File: src/rtl/fifo_wr_arbiter.sv
// Round-robin write arbiter sharing one FIFO write port among N producers.
// Grants one producer at a time for a burst of up to BURST pushes, stalling on fifo_full.
module fifo_wr_arbiter #(
  parameter int N     = 4,
  parameter int DW    = 8,
  parameter int BURST = 4,
  localparam int IW   = $clog2(N)
) (
  input  logic            clk,
  input  logic            rst,
  input  logic [N-1:0]    req,
  input  logic [N*DW-1:0] data,
  input  logic            fifo_full,
  output logic [N-1:0]    gnt,
  output logic            wr_en,
  output logic [DW-1:0]   wr_data,
  output logic [IW-1:0]   owner,
  output logic            busy
);

  localparam int          CW = $clog2(BURST + 1);
  localparam int unsigned NU = N;

  typedef enum logic {S_IDLE = 1'b0, S_BUSY = 1'b1} state_t;

  state_t        r_state, w_state_nx;
  logic [IW-1:0] r_rr_ptr, w_rr_ptr_nx;
  logic [IW-1:0] r_owner, w_owner_nx;
  logic [CW-1:0] r_cnt, w_cnt_nx;
  logic [IW-1:0] w_pick, w_owner_inc;
  logic          w_found, w_push;

  // First requester at or after r_rr_ptr, wrapping modulo N.
  always_comb begin : pick
    int unsigned v_idx;
    w_pick  = '0;
    w_found = 1'b0;
    v_idx   = 0;
    for (int unsigned k = 0; k < NU; k++) begin
      v_idx = (32'(r_rr_ptr) + k) % NU;
      if (!w_found && req[v_idx]) begin
        w_found = 1'b1;
        w_pick  = IW'(v_idx);
      end
    end
  end

  assign w_owner_inc = (r_owner == IW'(N - 1)) ? '0 : r_owner + 1'b1;
  assign w_push      = (r_state == S_BUSY) && req[r_owner] && !fifo_full;

  always_comb begin
    gnt     = '0;
    wr_data = '0;
    wr_en   = w_push;
    busy    = (r_state == S_BUSY);
    owner   = r_owner;
    if (w_push) begin
      gnt[r_owner] = 1'b1;
      wr_data      = data[r_owner*DW +: DW];
    end
  end

  always_comb begin
    w_state_nx  = r_state;
    w_rr_ptr_nx = r_rr_ptr;
    w_owner_nx  = r_owner;
    w_cnt_nx    = r_cnt;
    case (r_state)
      S_IDLE: begin
        if (w_found) begin
          w_owner_nx = w_pick;
          w_cnt_nx   = '0;
          w_state_nx = S_BUSY;
        end
      end
      S_BUSY: begin
        if (!req[r_owner]) begin
          w_state_nx  = S_IDLE;
          w_rr_ptr_nx = w_owner_inc;
        end else if (w_push) begin
          if (r_cnt == CW'(BURST - 1)) begin
            w_state_nx  = S_IDLE;
            w_rr_ptr_nx = w_owner_inc;
          end else begin
            w_cnt_nx = r_cnt + 1'b1;
          end
        end
      end
      default: w_state_nx = S_IDLE;
    endcase
  end

  always_ff @(posedge clk or negedge rst) begin
    if (!rst) begin
      r_state  <= S_IDLE;
      r_rr_ptr <= '0;
      r_owner  <= '0;
      r_cnt    <= '0;
    end else begin
      r_state  <= w_state_nx;
      r_rr_ptr <= w_rr_ptr_nx;
      r_owner  <= w_owner_nx;
      r_cnt    <= w_cnt_nx;
    end
  end

endmodule

File: config.mk
export PLATFORM = ihp-sg13g2
export DESIGN_NAME = fifo_wr_arbiter
export DESIGN_NICKNAME = d
export VERILOG_FILES = /design/src/rtl/fifo_wr_arbiter.sv
export SDC_FILE = /design/constraint.sdc
export NUM_CORES = 1
export LEC_CHECK = 0
export BUFFER_PORTS_ARGS = -buffer_cell sg13g2_buf_2
export CAP_MARGIN = 20
export CORE_AREA = 20 20 83 86
export DETAILED_ROUTE_END_ITERATION = 6
export DIE_AREA = 0 0 103 106
export PLACE_DENSITY = 0.63
export SYNTH_ARGS = -nofsm -noshare
export SYNTH_HDL_FRONTEND = slang
export SYNTH_SLANG_ARGS = --single-unit
File: constraint.sdc
create_clock -name clk -period 1.19 [get_ports clk]
set_input_delay 0.238 -clock clk [delete_from_list [all_inputs] [get_ports clk]]
set_output_delay 0.238 -clock clk [all_outputs]
set_load 0.01 [all_outputs]
After elaboration in Yosys (flattened, before gate mapping)
Cells that the tools add are included.
{ "word_totals": {"register_bits": 8} }
{ "classes": {"n_lt_le_gt_ge": 6, "n_addsub": 5, "n_eq_ne": 8, "n_shift": 1, "reduce_logical": 13, "bitwise_logic": 1, "n_mux": 36} }
{ "op_table": {"columns": ["operator", "n"], "rows": [
  ["indexed part select 32 x 6 -> 8 bit", 1],
  ["two-way mux 2 bit", 8],
  ["less-than comparator 2 x 3 -> 1 bit, second input constant", 5],
  ["two-way mux 1 bit", 14],
  ["two-way mux 3 bit", 4],
  ["binary-select mux 1 bit (select 2 bit)", 5],
  ["two-way mux 8 bit", 1],
  ["inequality test 2 bit, second input constant", 4],
  ["logical AND 1 bit", 6],
  ["case mux 3 bit (2 select lines)", 1],
  ["adder 2 x 1 -> 2 bit, second input constant", 2],
  ["adder 2 bit, second input constant", 2],
  ["logical NOT 1 bit", 4],
  ["two-way mux 4 bit", 1],
  ["inequality test 2 x 1 -> 1 bit, second input constant", 2],
  ["AND reduction 4 bit", 1],
  ["adder 3 x 1 -> 3 bit, second input constant", 1],
  ["== test 3 x 2 -> 1 bit, second input constant", 1],
  ["AND reduction 3 bit", 1],
  ["demux 1 bit (select 2 bit)", 1],
  ["== test 2 bit, second input constant", 1],
  ["greater-or-equal comparator 2 x 1 -> 1 bit, second input constant", 1],
  ["case mux 1 bit (2 select lines)", 1],
  ["AND reduction 2 bit", 1],
  ["inverter 1 bit", 1]
]} }

Logic depth before layout (Yosys ltp)
Gate-level depths: netlist of run 1.
{ "logic_depth": {"ltp_word": 14, "ltp_mapped": 6} }

Worst setup path after synthesis of run 1
Ideal clock, no wire load.
{ "synth_timing": {"path_type": "register -> output", "start": "register r_owner[1], in the netlist owner[1]", "end": "output port wr_data[0]", "path_stages_with_launch": 7, "slack_ps": 130, "required_time_ps": 952, "path_buffers": 2, "arrival_ps": 822, "cell_sequence": "dfrbpq_1 -> buf_16 -> mux4_1 -> nand2_2 -> inv_2 -> buf_8 -> and2_1"} }
{ "synth_via": {"elab_chain_len": 5, "elab_cells_between_ends": 6, "cone_classes": "1 x shift; 3 x mux; 2 x reduce/logical"} }
{ "synth_rtl": {"columns": ["item", "line", "source"], "rows": [
  ["start, declared", "28", "logic [IW-1:0] r_owner, w_owner_nx;"],
  ["start signal, assigned", "102", "r_owner <= w_owner_nx;"],
  ["binary-select mux 1 bit (select 2 bit)", "49", "assign w_push = (r_state == S_BUSY) && req[r_owner] && !fifo_full;"],
  ["two-way mux 1 bit (implied by the code)", "49", null],
  ["logical AND 1 bit (2 in series)", "49", null],
  ["named net wr_en", "15", "output logic wr_en,"],
  ["two-way mux 8 bit", "57", "if (w_push) begin"],
  ["end, declared", "16", "output logic [DW-1:0] wr_data,"]
]} }
The timed path passes the listed nets, and every way through them passes these cells. The select of a mux whose other input is x is not followed.

Final worst setup path of run 1
{ "layout_timing": {"start": "register r_owner[1], in the netlist owner[1]", "end": "output port wr_data[1]"} }
{ "layout_via": {"elab_chain_len": 5, "elab_cells_between_ends": 6, "cone_classes": "1 x shift; 3 x mux; 2 x reduce/logical"} }
{ "layout_rtl": {"columns": ["item", "line"], "rows": [
  ["branches (longest 4 deep; another with indexed part select 32 x 6 -> 8 bit)", null],
  ["two-way mux 8 bit (*)", "57"]
]} }
Mark *: on every way between the ends. The select of a mux whose other input is x is not followed.

==> results_dict.tcl, run 1 <==
set metrics [dict create \
    fin_util 0.5500 \
    finalMaxSlewViolations 0 \
    nWellTaps 0 \
    htree_levels 1 \
    rsz0062_at_grt "yes" \
    ys_seq_elements 8 \
    fmax_mhz 825.6 \
    cts_sinks 8 \
    antenna_found_initial 0 \
    fin_skew_ns 0.005133 \
    syn_area_mm2 0.001432 \
    rows 16 \
    fp.coreArea_mm2 0.003774 \
    power.share.sequential 0.314 \
    die_area_mm2 0.01092 \
    hold_class "register to register" \
    violations "setup timing" \
    finalHoldViolCount 0 \
    ys_warn_count 1 \
    nets 189 \
    grt_pass1_wl_um 6141 \
    critPathLaunchType "register" \
    first_pass_iters 4 \
    fin_ws_ns -0.02129 \
    status "complete, but fails checks" \
    power_switching_uw 619.7 \
    area_growth_pct 44.99 \
    n_antenna_cell 0 \
    worst-setup-path-type "register to output pin" \
    crit_required_ns 0.95 \
    ir_drop_mv 7.479 \
    routedWlPerCell_um 27.56 \
    clock_power_share 0.056 \
    p_int_mw 1.348 \
    arrival_ns 0.97 \
    worst_pin_slew_ns 0.2142 \
    globalplace.congestion 0.5235 \
    cts_made_buffers 3 \
    clockBufferDepth 2 \
    avgSynthCellArea_um2 17.89 \
    grt_max_degree 9 \
    drc_errors 0 \
    relSlewSlack 0.9146 \
    yosys.area.top_type_share 0.2738 \
    syn_nets 119 \
    hpwl_um 3465 \
    setup-violations-final 5 \
    grt_pass1_vias 887 \
    drv_fanout 0 \
    synthTopCellsByArea "dfrbpq_1, mux4_1, and2_1, mux2_1, buf_16" \
    yosysTopAreaCell "dfrbpq_1" \
    top_layer_used "Metal4" \
    end_kind "output pin" \
    grt_use_total 0.05154 \
    ys_seq_area_frac 0.2738 \
    die_width_um 103 \
    io_buffers 54 \
    cts.clk_slew.worst_paths_ns 0.05 \
    cts_tree "built" \
    grt_overflow 0 \
    fillCellCount 219 \
    start_util 0.3793 \
    routed_via_density 5.649 \
    finalCriticalPeriod_ns 1.211 \
    rr_worst_depth 5 \
    die_y_um 106 \
    drt_iter0_drc 61 \
    root_buffer "buf_2" \
    drive_gt1_frac 0.4730 \
    wl_um 4079 \
    route.metal3.wl_um 1337 \
    combPwrFrac 0.630 \
    fin_crit_sh 1.018 \
    worstPathMaxFanout 6 \
    powerDensity_mw_per_mm2 947.8 \
    whs_ns 0.2929 \
    switching_share 0.3150 \
    antenna_left 0 \
    synth_cell_types 29 \
    hold-path-cell-count 1 \
    tns_ns -0.09322 \
    clock_latency_ns 0.16 \
    ys.flop_type "dfrbpq_1" \
    wl_metal2_um 2718 \
    power.leakage_nw 121.2 \
    vias 836 \
    maxCapViolCount 0 \
    wl_metal4_um 24 \
    io_pins 55 \
    syn_inst 80 \
]
layout by cell type, fill, tap and decap left out:
| master | netlist | layout |
|---|---|---|
| mux4_1 | 9 | 9 |
| nand2_1 | 2 | 2 |
| buf_4 | 0 | 1 |
| nor2_1 | 2 | 2 |
| nand3_1 | 2 | 2 |
| nand4_1 | 1 | 1 |
| buf_2 | 3 | 58 |
| nand2_2 | 2 | 2 |
| nand2b_1 | 5 | 5 |
| buf_1 | 1 | 10 |
| buf_8 | 1 | 5 |
| nand3b_1 | 3 | 3 |
| xor2_1 | 1 | 1 |
| o21ai_1 | 4 | 4 |
| a221oi_1 | 2 | 2 |
| and4_1 | 2 | 2 |
| inv_4 | 0 | 1 |
| a21o_1 | 1 | 1 |
| nor4_2 | 1 | 2 |
| a22oi_1 | 1 | 1 |
| nor3_1 | 1 | 1 |
| inv_1 | 4 | 4 |
| or2_1 | 1 | 1 |
| and2_1 | 8 | 8 |
| nor2b_1 | 4 | 4 |
| mux2_1 | 4 | 4 |
| dfrbpq_2 | 0 | 1 |
| a21oi_1 | 4 | 4 |
| dfrbpq_1 | 8 | 7 |
sequential cells by signal, summed over array words and instances (netlist names):
register,count
r_rr_ptr,2
r_cnt,3
owner,2
busy,1
logic make-up (layout without fill, tap and decap cells):
| logic type | Yosys count | in the layout | synth area share |
|---|---|---|---|
| compound gates | 12 | 12 | 0.08743 |
| simple gates | 35 | 35 | 0.2459 |
| xor+xnor | 1 | 1 | 0.01014 |
| flops | 8 | 8 | 0.2738 |
| mux | 13 | 13 | 0.2902 |
| buf+inv | 11 | 79 | 0.09252 |
stage by stage:
step | setup slack [ns] | instance area [µm²] | cells | power, mW
final | -0.02129 | 2076 | 148 | 1.967
after global routing | -0.08859 | 2076 | 148 | 2.085
after CTS | -0.03273 | 2038 | 147 | 1.931
after global placement | 0.06432 | 1943 | 140 | 1.727
after floorplan | 0.1298 | 1432 | 80 | 1.475
after detailed placement | 0.02791 | 1943 | 140 | 1.735
worst paths after layout:
path                               endpoint     start  slack, ns
worst max-delay path             wr_data[1]  owner[1]      -0.02
worst min-delay path               r_cnt[2]  r_cnt[2]       0.29
worst max register to register  r_rr_ptr[1]  owner[1]       0.19
worst min register to register     r_cnt[2]  r_cnt[2]       0.29
max in group asynchronous          r_cnt[0]       rst       0.82
min in group asynchronous          owner[1]       rst       0.35
power by group through the flow:
stage | clock [mW] | sequential [mW] | combinational (mW)
after floorplan | 0 | 0.605 | 0.869
after global placement | 0 | 0.617 | 1.11
after detailed placement | 0 | 0.619 | 1.12
after CTS | 0.112 | 0.618 | 1.20
after global routing | 0.121 | 0.633 | 1.33
final | 0.110 | 0.619 | 1.24
repair_timing:
item	in CTS	in global routing
setup buffers	4	1
hold buffers	0	0
pin swaps	0	1
setup endpoints to repair	9	13
gates resized for setup	5	4
critical path: stages, from the launching register on:
cell,delay (ns)
dfrbpq_2,0.21
mux4_1,0.23
nand2_2,0.09
inv_4,0.05
buf_8,0.08
and2_1,0.08
buf_2,0.08
per-layer routing:
metal | vias up | GRT usage
Metal1 | 447 | -
Metal2 | 381 | 0.1563
Metal3 | 8 | 0.06419
Metal4 | 0 | 0
Metal5 | - | 0
synth_stat cells (3+ instances only):
| cell | number |
|---|---|
| o21ai_1 | 4 |
| mux2_1 | 4 |
| mux4_1 | 9 |
| nor2b_1 | 4 |
| nand2b_1 | 5 |
| and2_1 | 8 |
| buf_2 | 3 |
| a21oi_1 | 4 |
| dfrbpq_1 | 8 |
| nand3b_1 | 3 |
| inv_1 | 4 |
final cells by class:
class / instances / area (µm²) / share of cell area
Sequential cell: 8 / 393.7 / 0.1897
Timing Repair Buffer: 71 / 704.0 / 0.3392
Multi-Input combinational cell: 61 / 918.1 / 0.4423
Inverter: 5 / 32.66 / 0.01573
Clock buffer: 3 / 27.22 / 0.01311
(Power assumes the default switching activity.)
==> run 2: changes to the inputs <==
- PLACE_DENSITY: 0.63 -> 0.76
- SLEW_MARGIN: not set -> 20
==> run 2 against run 1 <==
  * The flow still finishes with violations (setup timing)
  * Cell area decreased by 0.70%
  * Sequential share of layout area increased by 0.13 points
  * Critical path depth unchanged
  * Global-route usage increased by 0.39 points
  * Hold slack got worse by 0.0027 ns
  * Clock power about the same
  * Sequential cell count unchanged
  * Register-to-register slack about the same
  * Combinational power about the same
  * Maximum frequency decreased by 0.33%
==> results_dict.tcl, run 2 (synthesized netlist as in run 1, its figures left out) <==
set metrics [dict create \
    cts.clk_slew.worst_paths_ns 0.05 \
    drive_gt1_frac 0.4733 \
    drv_fanout 0 \
    powerDensity_mw_per_mm2 939.2 \
    holdBufCountCts 0 \
    fin_ws_ns -0.02533 \
    cts_tree "built" \
    htree_levels 1 \
    tns_ns -0.09332 \
    cts_sinks 8 \
    grt_max_degree 9 \
    globalplace.congestion 0.6175 \
    fp.coreArea_mm2 0.003774 \
    largest_reg_flops 3 \
    wl_metal2_um 2283 \
    drc_errors 0 \
    n_antenna_cell 0 \
    grt_overflow 0 \
    fin_util 0.5462 \
    end_kind "output pin" \
    clockBufferDepth 2 \
    first_pass_iters 4 \
    io_buffers 54 \
    grt_pass1_wl_um 6422 \
    finalCriticalPeriod_ns 1.215 \
    ir_drop_mv 7.767 \
    area_growth_pct 43.98 \
    worst_pin_slew_ns 0.1970 \
    hpwl_um 3573 \
    routed_via_density 5.700 \
    routedWlPerCell_um 27.96 \
    regMostFlops "r_cnt" \
    die_width_um 103 \
    clock_latency_ns 0.16 \
    power.leakage_nw 121.4 \
    rsz0062_at_grt "yes" \
    worst-setup-path-type "register to output pin" \
    finalMaxSlewViolations 0 \
    die_area_mm2 0.01092 \
    wl_metal4_um 113 \
    nets 191 \
    fin_skew_ns 0.008380 \
    antenna_found_initial 0 \
    finalPower_mw 1.936 \
    finalHoldViolCount 0 \
    nWellTaps 0 \
    critPathLaunchType "register" \
    route.metal3.wl_um 1797 \
    vias 855 \
    relSlewSlack 0.9214 \
    antenna_left 0 \
    fillCellCount 216 \
    drt_iter0_drc 75 \
    status "complete, but fails checks" \
    rows 16 \
    final_common_cell "buf_2" \
    cts_made_buffers 3 \
    crit_required_ns 0.95 \
    grt_use_total 0.05539 \
    hold_class "register to register" \
    finalInstanceArea_mm2 0.002061 \
    io_pins 55 \
    wl_um 4194 \
    violations "setup timing" \
    maxCapViolCount 0 \
    root_buffer "buf_2" \
    start_util 0.3793 \
    grt_pass1_vias 933 \
    worstPathMaxFanout 8 \
    die_y_um 106 \
    fin_crit_sh 1.021 \
    fmax_mhz 822.8 \
    setup-violations-final 5 \
    dpl-instance-area_mm2 0.001916 \
    arrival_ns 0.98 \
    layout_common_cells "buf_2, buf_1, mux4_1, and2_1, dfrbpq_1" \
]
[run 2: changes by cell type in the layout (fill, tap and decap cells not counted), sizes merged]
cell	previous run	this run
buf	74	76
[run 2: repair_timing]
item,in CTS,in global routing
endpoints found under the setup margin,12,13
resized for setup,7,8
setup buffers,3,3
pin swaps,0,1
[run 2: report_power, final]
group	switching [mW]	internal, mW	total (mW)
Sequential	0.0884	0.533	0.621
Combinational	0.473	0.733	1.21
Clock	0.0590	0.0498	0.109
[run 2: path summary, 6_finish.rpt]
path	slack (ns)	start	endpoint	depth (start not counted)
worst max-delay path	-0.03	owner[1]	wr_data[0]	6
worst min-delay path	0.29	r_cnt[2]	r_cnt[2]	1
worst max register to register	0.19	owner[1]	r_cnt[0]	6
worst min register to register	0.29	r_cnt[2]	r_cnt[2]	1
max in group asynchronous	0.82	rst	r_cnt[1]	1
min in group asynchronous	0.34	rst	owner[1]	1
[run 2: layer usage]
| metal | vias up | track usage | part of all wire |
|---|---|---|---|
| Metal2 | 377 | 0.1448 | 0.54 |
| Metal5 | - | 0 | 0 |
| Metal1 | 454 | - | - |
| Metal4 | 0 | 0.002299 | 0.027 |
| Metal3 | 24 | 0.08394 | 0.43 |
[run 2: layout make-up]
type | count | area, µm² | area share
multi-input combinational | 61 | 910.8 | 0.4419
timing repair buffer | 73 | 696.7 | 0.3380
sequential | 8 | 393.7 | 0.1910
inverter | 5 | 32.66 | 0.01585
clock buffer | 3 | 27.22 | 0.01320
[run 2: per-stage QoR]
| stage | cells | setup WS (ns) | hold WS (ns) |
|---|---|---|---|
| 6_report | 150 | -0.02533 | 0.2902 |
| 5_1_grt | 150 | -0.1188 | 0.3128 |
| 4_1_cts | 147 | -0.04583 | 0.2924 |
| 3_5_place_dp | 141 | 0.01597 | 0.2797 |
| 3_3_place_gp | 141 | 0.02804 | 0.2787 |
| 2_1_floorplan | 80 | 0.1298 | 0.2627 |
[run 2: critical path, stage by stage (launching register included)]
cell      delay (ns)
dfrbpq_2        0.20
mux4_1          0.23
nand2_2         0.08
inv_4           0.06
buf_1           0.08
and2_1          0.08
buf_2           0.08
==> run 3: changes to the inputs <==
- ABC_AREA: not set -> 1
- CTS_CLUSTER_DIAMETER: not set -> 50
- GPL_TIMING_DRIVEN: not set -> 0
- PLACE_DENSITY: 0.76 -> 0.81
==> run 3 against run 2 <==
  * The flow still finishes with violations (setup timing)
  * Area after synthesis is 13% higher
  * Total power is 14% higher
  * Cell count is 51% higher
  * Via count is 43% higher
  * Largest cell class unchanged
  * Core utilization is 8.6 points higher
  * First-iteration DRC count is 45% lower
  * Routed wire length is 18% higher
  * Sequential cell count stayed put
==> results_dict.tcl, run 3 <==
set metrics [dict create \
    grt_use_metal2 0.1568 \
    nWellTaps 0 \
    end_kind "output pin" \
    fillCellCount 230 \
    fp.coreArea_mm2 0.003774 \
    relSlewSlack 0.9279 \
    critPathSlowestCell "dfrbpq_2" \
    avgSynthCellArea_um2 10.68 \
    fin_crit_sh 1.156 \
    finalHoldViolCount 0 \
    place_inst 210 \
    root_buffer "buf_2" \
    syn_nets 190 \
    syn_inst 151 \
    rows 16 \
    regMostFlops "r_cnt" \
    finalMaxSlewViolations 0 \
    grt_pass1_vias 1197 \
    hpwl_um 3926 \
    grt_pass1_wl_um 7653 \
    rsz0062_at_grt "yes" \
    nets 268 \
    cts_tree "built" \
    worstReg2RegStart "r_rr_ptr[0]" \
    die_width_um 103 \
    fin_skew_ns 0.002171 \
    powerDensity_mw_per_mm2 923.5 \
    critPathLaunchType "register" \
    area_growth_pct 47.81 \
    clockBufferDepth 2 \
    syn_area_mm2 0.001613 \
    fin_cells 227 \
    synthTopCellsByArea "dfrbpq_1, nand2_1, nor2_1, a22oi_1, a21oi_1" \
    layout_common_cells "buf_2, nand2_1, nor2_1" \
    drt_iter0_drc 41 \
    setup-violations-final 13 \
    hold_class "register to register" \
    drc_errors 0 \
    htree_levels 1 \
    fmax_mhz 727.2 \
    grt_overflow 0 \
    n_antenna_cell 0 \
    start_util 0.4274 \
    grt_max_degree 9 \
    globalplace.congestion 0.5992 \
    finalPower_mw 2.202 \
    status "complete, but fails checks" \
    yosys.area.top_type_share 0.2431 \
    cts_sinks 8 \
    grt.metal4_usage 0 \
    io_buffers 54 \
    ys_warn_count 1 \
    top_usage_layer "Metal2" \
    violations "setup timing" \
    routed_via_density 5.374 \
    crit_chain "inv_2, nand2_2, o21ai_1, nor2_2, nor2_2, inv_2, buf_8, buf_16, a21oi_2, buf_2" \
    antenna_found_initial 0 \
    ys_seq_area_frac 0.2431 \
    ys_seq_elements 8 \
    power.leakage_nw 99.60 \
    worstPathMaxFanout 8 \
    crit_start "owner[0]" \
    yosysMostFrequentCell "nand2_1" \
    fin_ws_ns -0.1852 \
    first_pass_iters 4 \
    cts_made_buffers 3 \
    drv_fanout 0 \
    crit_required_ns 0.95 \
    path_buf_inv 5 \
    max_stage_delay_ns 0.21 \
    final_common_cell "buf_2" \
    die_area_mm2 0.01092 \
    grt_use_total 0.06281 \
    cts.clk_slew.worst_paths_ns 0.05 \
    die_y_um 106 \
    worst-setup-path-type "register to output pin" \
    largest_reg_flops 3 \
    critPathTopFamily "buffers and inverters" \
    grt_use_metal3 0.1024 \
    synth_common_cells "nand2_1, nor2_1, inv_1, a22oi_1, a21oi_1" \
    worst_pin_slew_ns 0.1807 \
    clock_latency_ns 0.15 \
    drive_gt1_frac 0.3921 \
    io_pins 55 \
    vias 1220 \
    ys.flop_type "dfrbpq_1" \
    antenna_left 0 \
    routedWlPerCell_um 21.83 \
    yosysTopAreaCell "dfrbpq_1" \
    finalCriticalPeriod_ns 1.375 \
    holdBufCountCts 0 \
    hp-start "r_cnt[2]" \
    wl_um 4956 \
    maxCapViolCount 0 \
    fin_util 0.6317 \
    arrival_ns 1.14 \
    synth_cell_types 20 \
    ir_drop_mv 8.847 \
]
run 3: cell types whose count changed in the layout (fill, tap and decap cells not counted), moves of 8 or more:
cell / change
nor2_2: +8
mux4_1: -9
a22oi_1: +15
nor2_1: +18
nand2_1: +35
inv_1: +12
and2_1: -8
run 3: logic make-up after synthesis:
| logic type | count (synthesis) | synth area share |
|---|---|---|
| AND/OR/NAND/NOR | 83 | 0.3983 |
| XOR/XNOR | 2 | 0.01800 |
| flip-flops | 8 | 0.2431 |
| buffers and inverters | 22 | 0.1002 |
| AO/OA/AOI/OAI | 36 | 0.2404 |
run 3: stage by stage:
step	cell area [µm²]	setup TNS, ns	worst slack (ns)	hold WS, ns
after floorplan	1613	0	0.07989	0.2465
after global placement	2103	-0.6188	-0.06731	0.2606
after detailed placement	2139	-2.895	-0.3307	0.2655
after CTS	2357	-1.769	-0.1661	0.2780
after global routing	2384	-2.878	-0.2808	0.2935
final	2384	-1.751	-0.1852	0.2732
run 3: worst paths after layout:
| kind | slack (ns) | to | cells past startpoint |
|---|---|---|---|
| worst max-delay path | -0.19 | wr_data[5] | 10 |
| worst min-delay path | 0.27 | r_cnt[2] | 2 |
| worst max register to register | 0.09 | owner[0] | 11 |
| worst min register to register | 0.27 | r_cnt[2] | 2 |
| max in group asynchronous | 0.83 | r_rr_ptr[0] | 1 |
| min in group asynchronous | 0.34 | r_rr_ptr[1] | 1 |
run 3: what timing repair did:
action | CTS | global route
resized for setup | 17 | 8
setup buffers | 20 | 1
pin swaps | 6 | 3
gates cloned | 0 | 0
setup endpoints to repair | 14 | 17
run 3: layout make-up:
cell class / instances / area, µm² / area share
Sequential cell: 8 / 395.5 / 0.1659
Timing Repair Buffer: 73 / 685.8 / 0.2877
Inverter: 19 / 108.9 / 0.04566
Multi-Input combinational cell: 121 / 1112 / 0.4665
Buffer: 3 / 54.43 / 0.02283
Clock buffer: 3 / 27.22 / 0.01142
run 3: metal layers:
metal,up-vias,part of all wire,routed length (µm)
Metal1,658,-,-
Metal2,543,0.51,2518
Metal3,19,0.48,2370
Metal4,0,0.014,68
Metal5,-,0,0
run 3: power by group:
group	switching, mW	internal [mW]	total [mW]
logic	0.828	0.640	1.47
registers	0.0947	0.538	0.632
clock network	0.0515	0.0497	0.101
total	0.974	1.23	2.20
run 3: tightest hold or removal path, cell delays in order, from the launching register on:
cell	delay, ns
dfrbpq_1	0.19
inv_1	0.03
a21oi_1	0.03
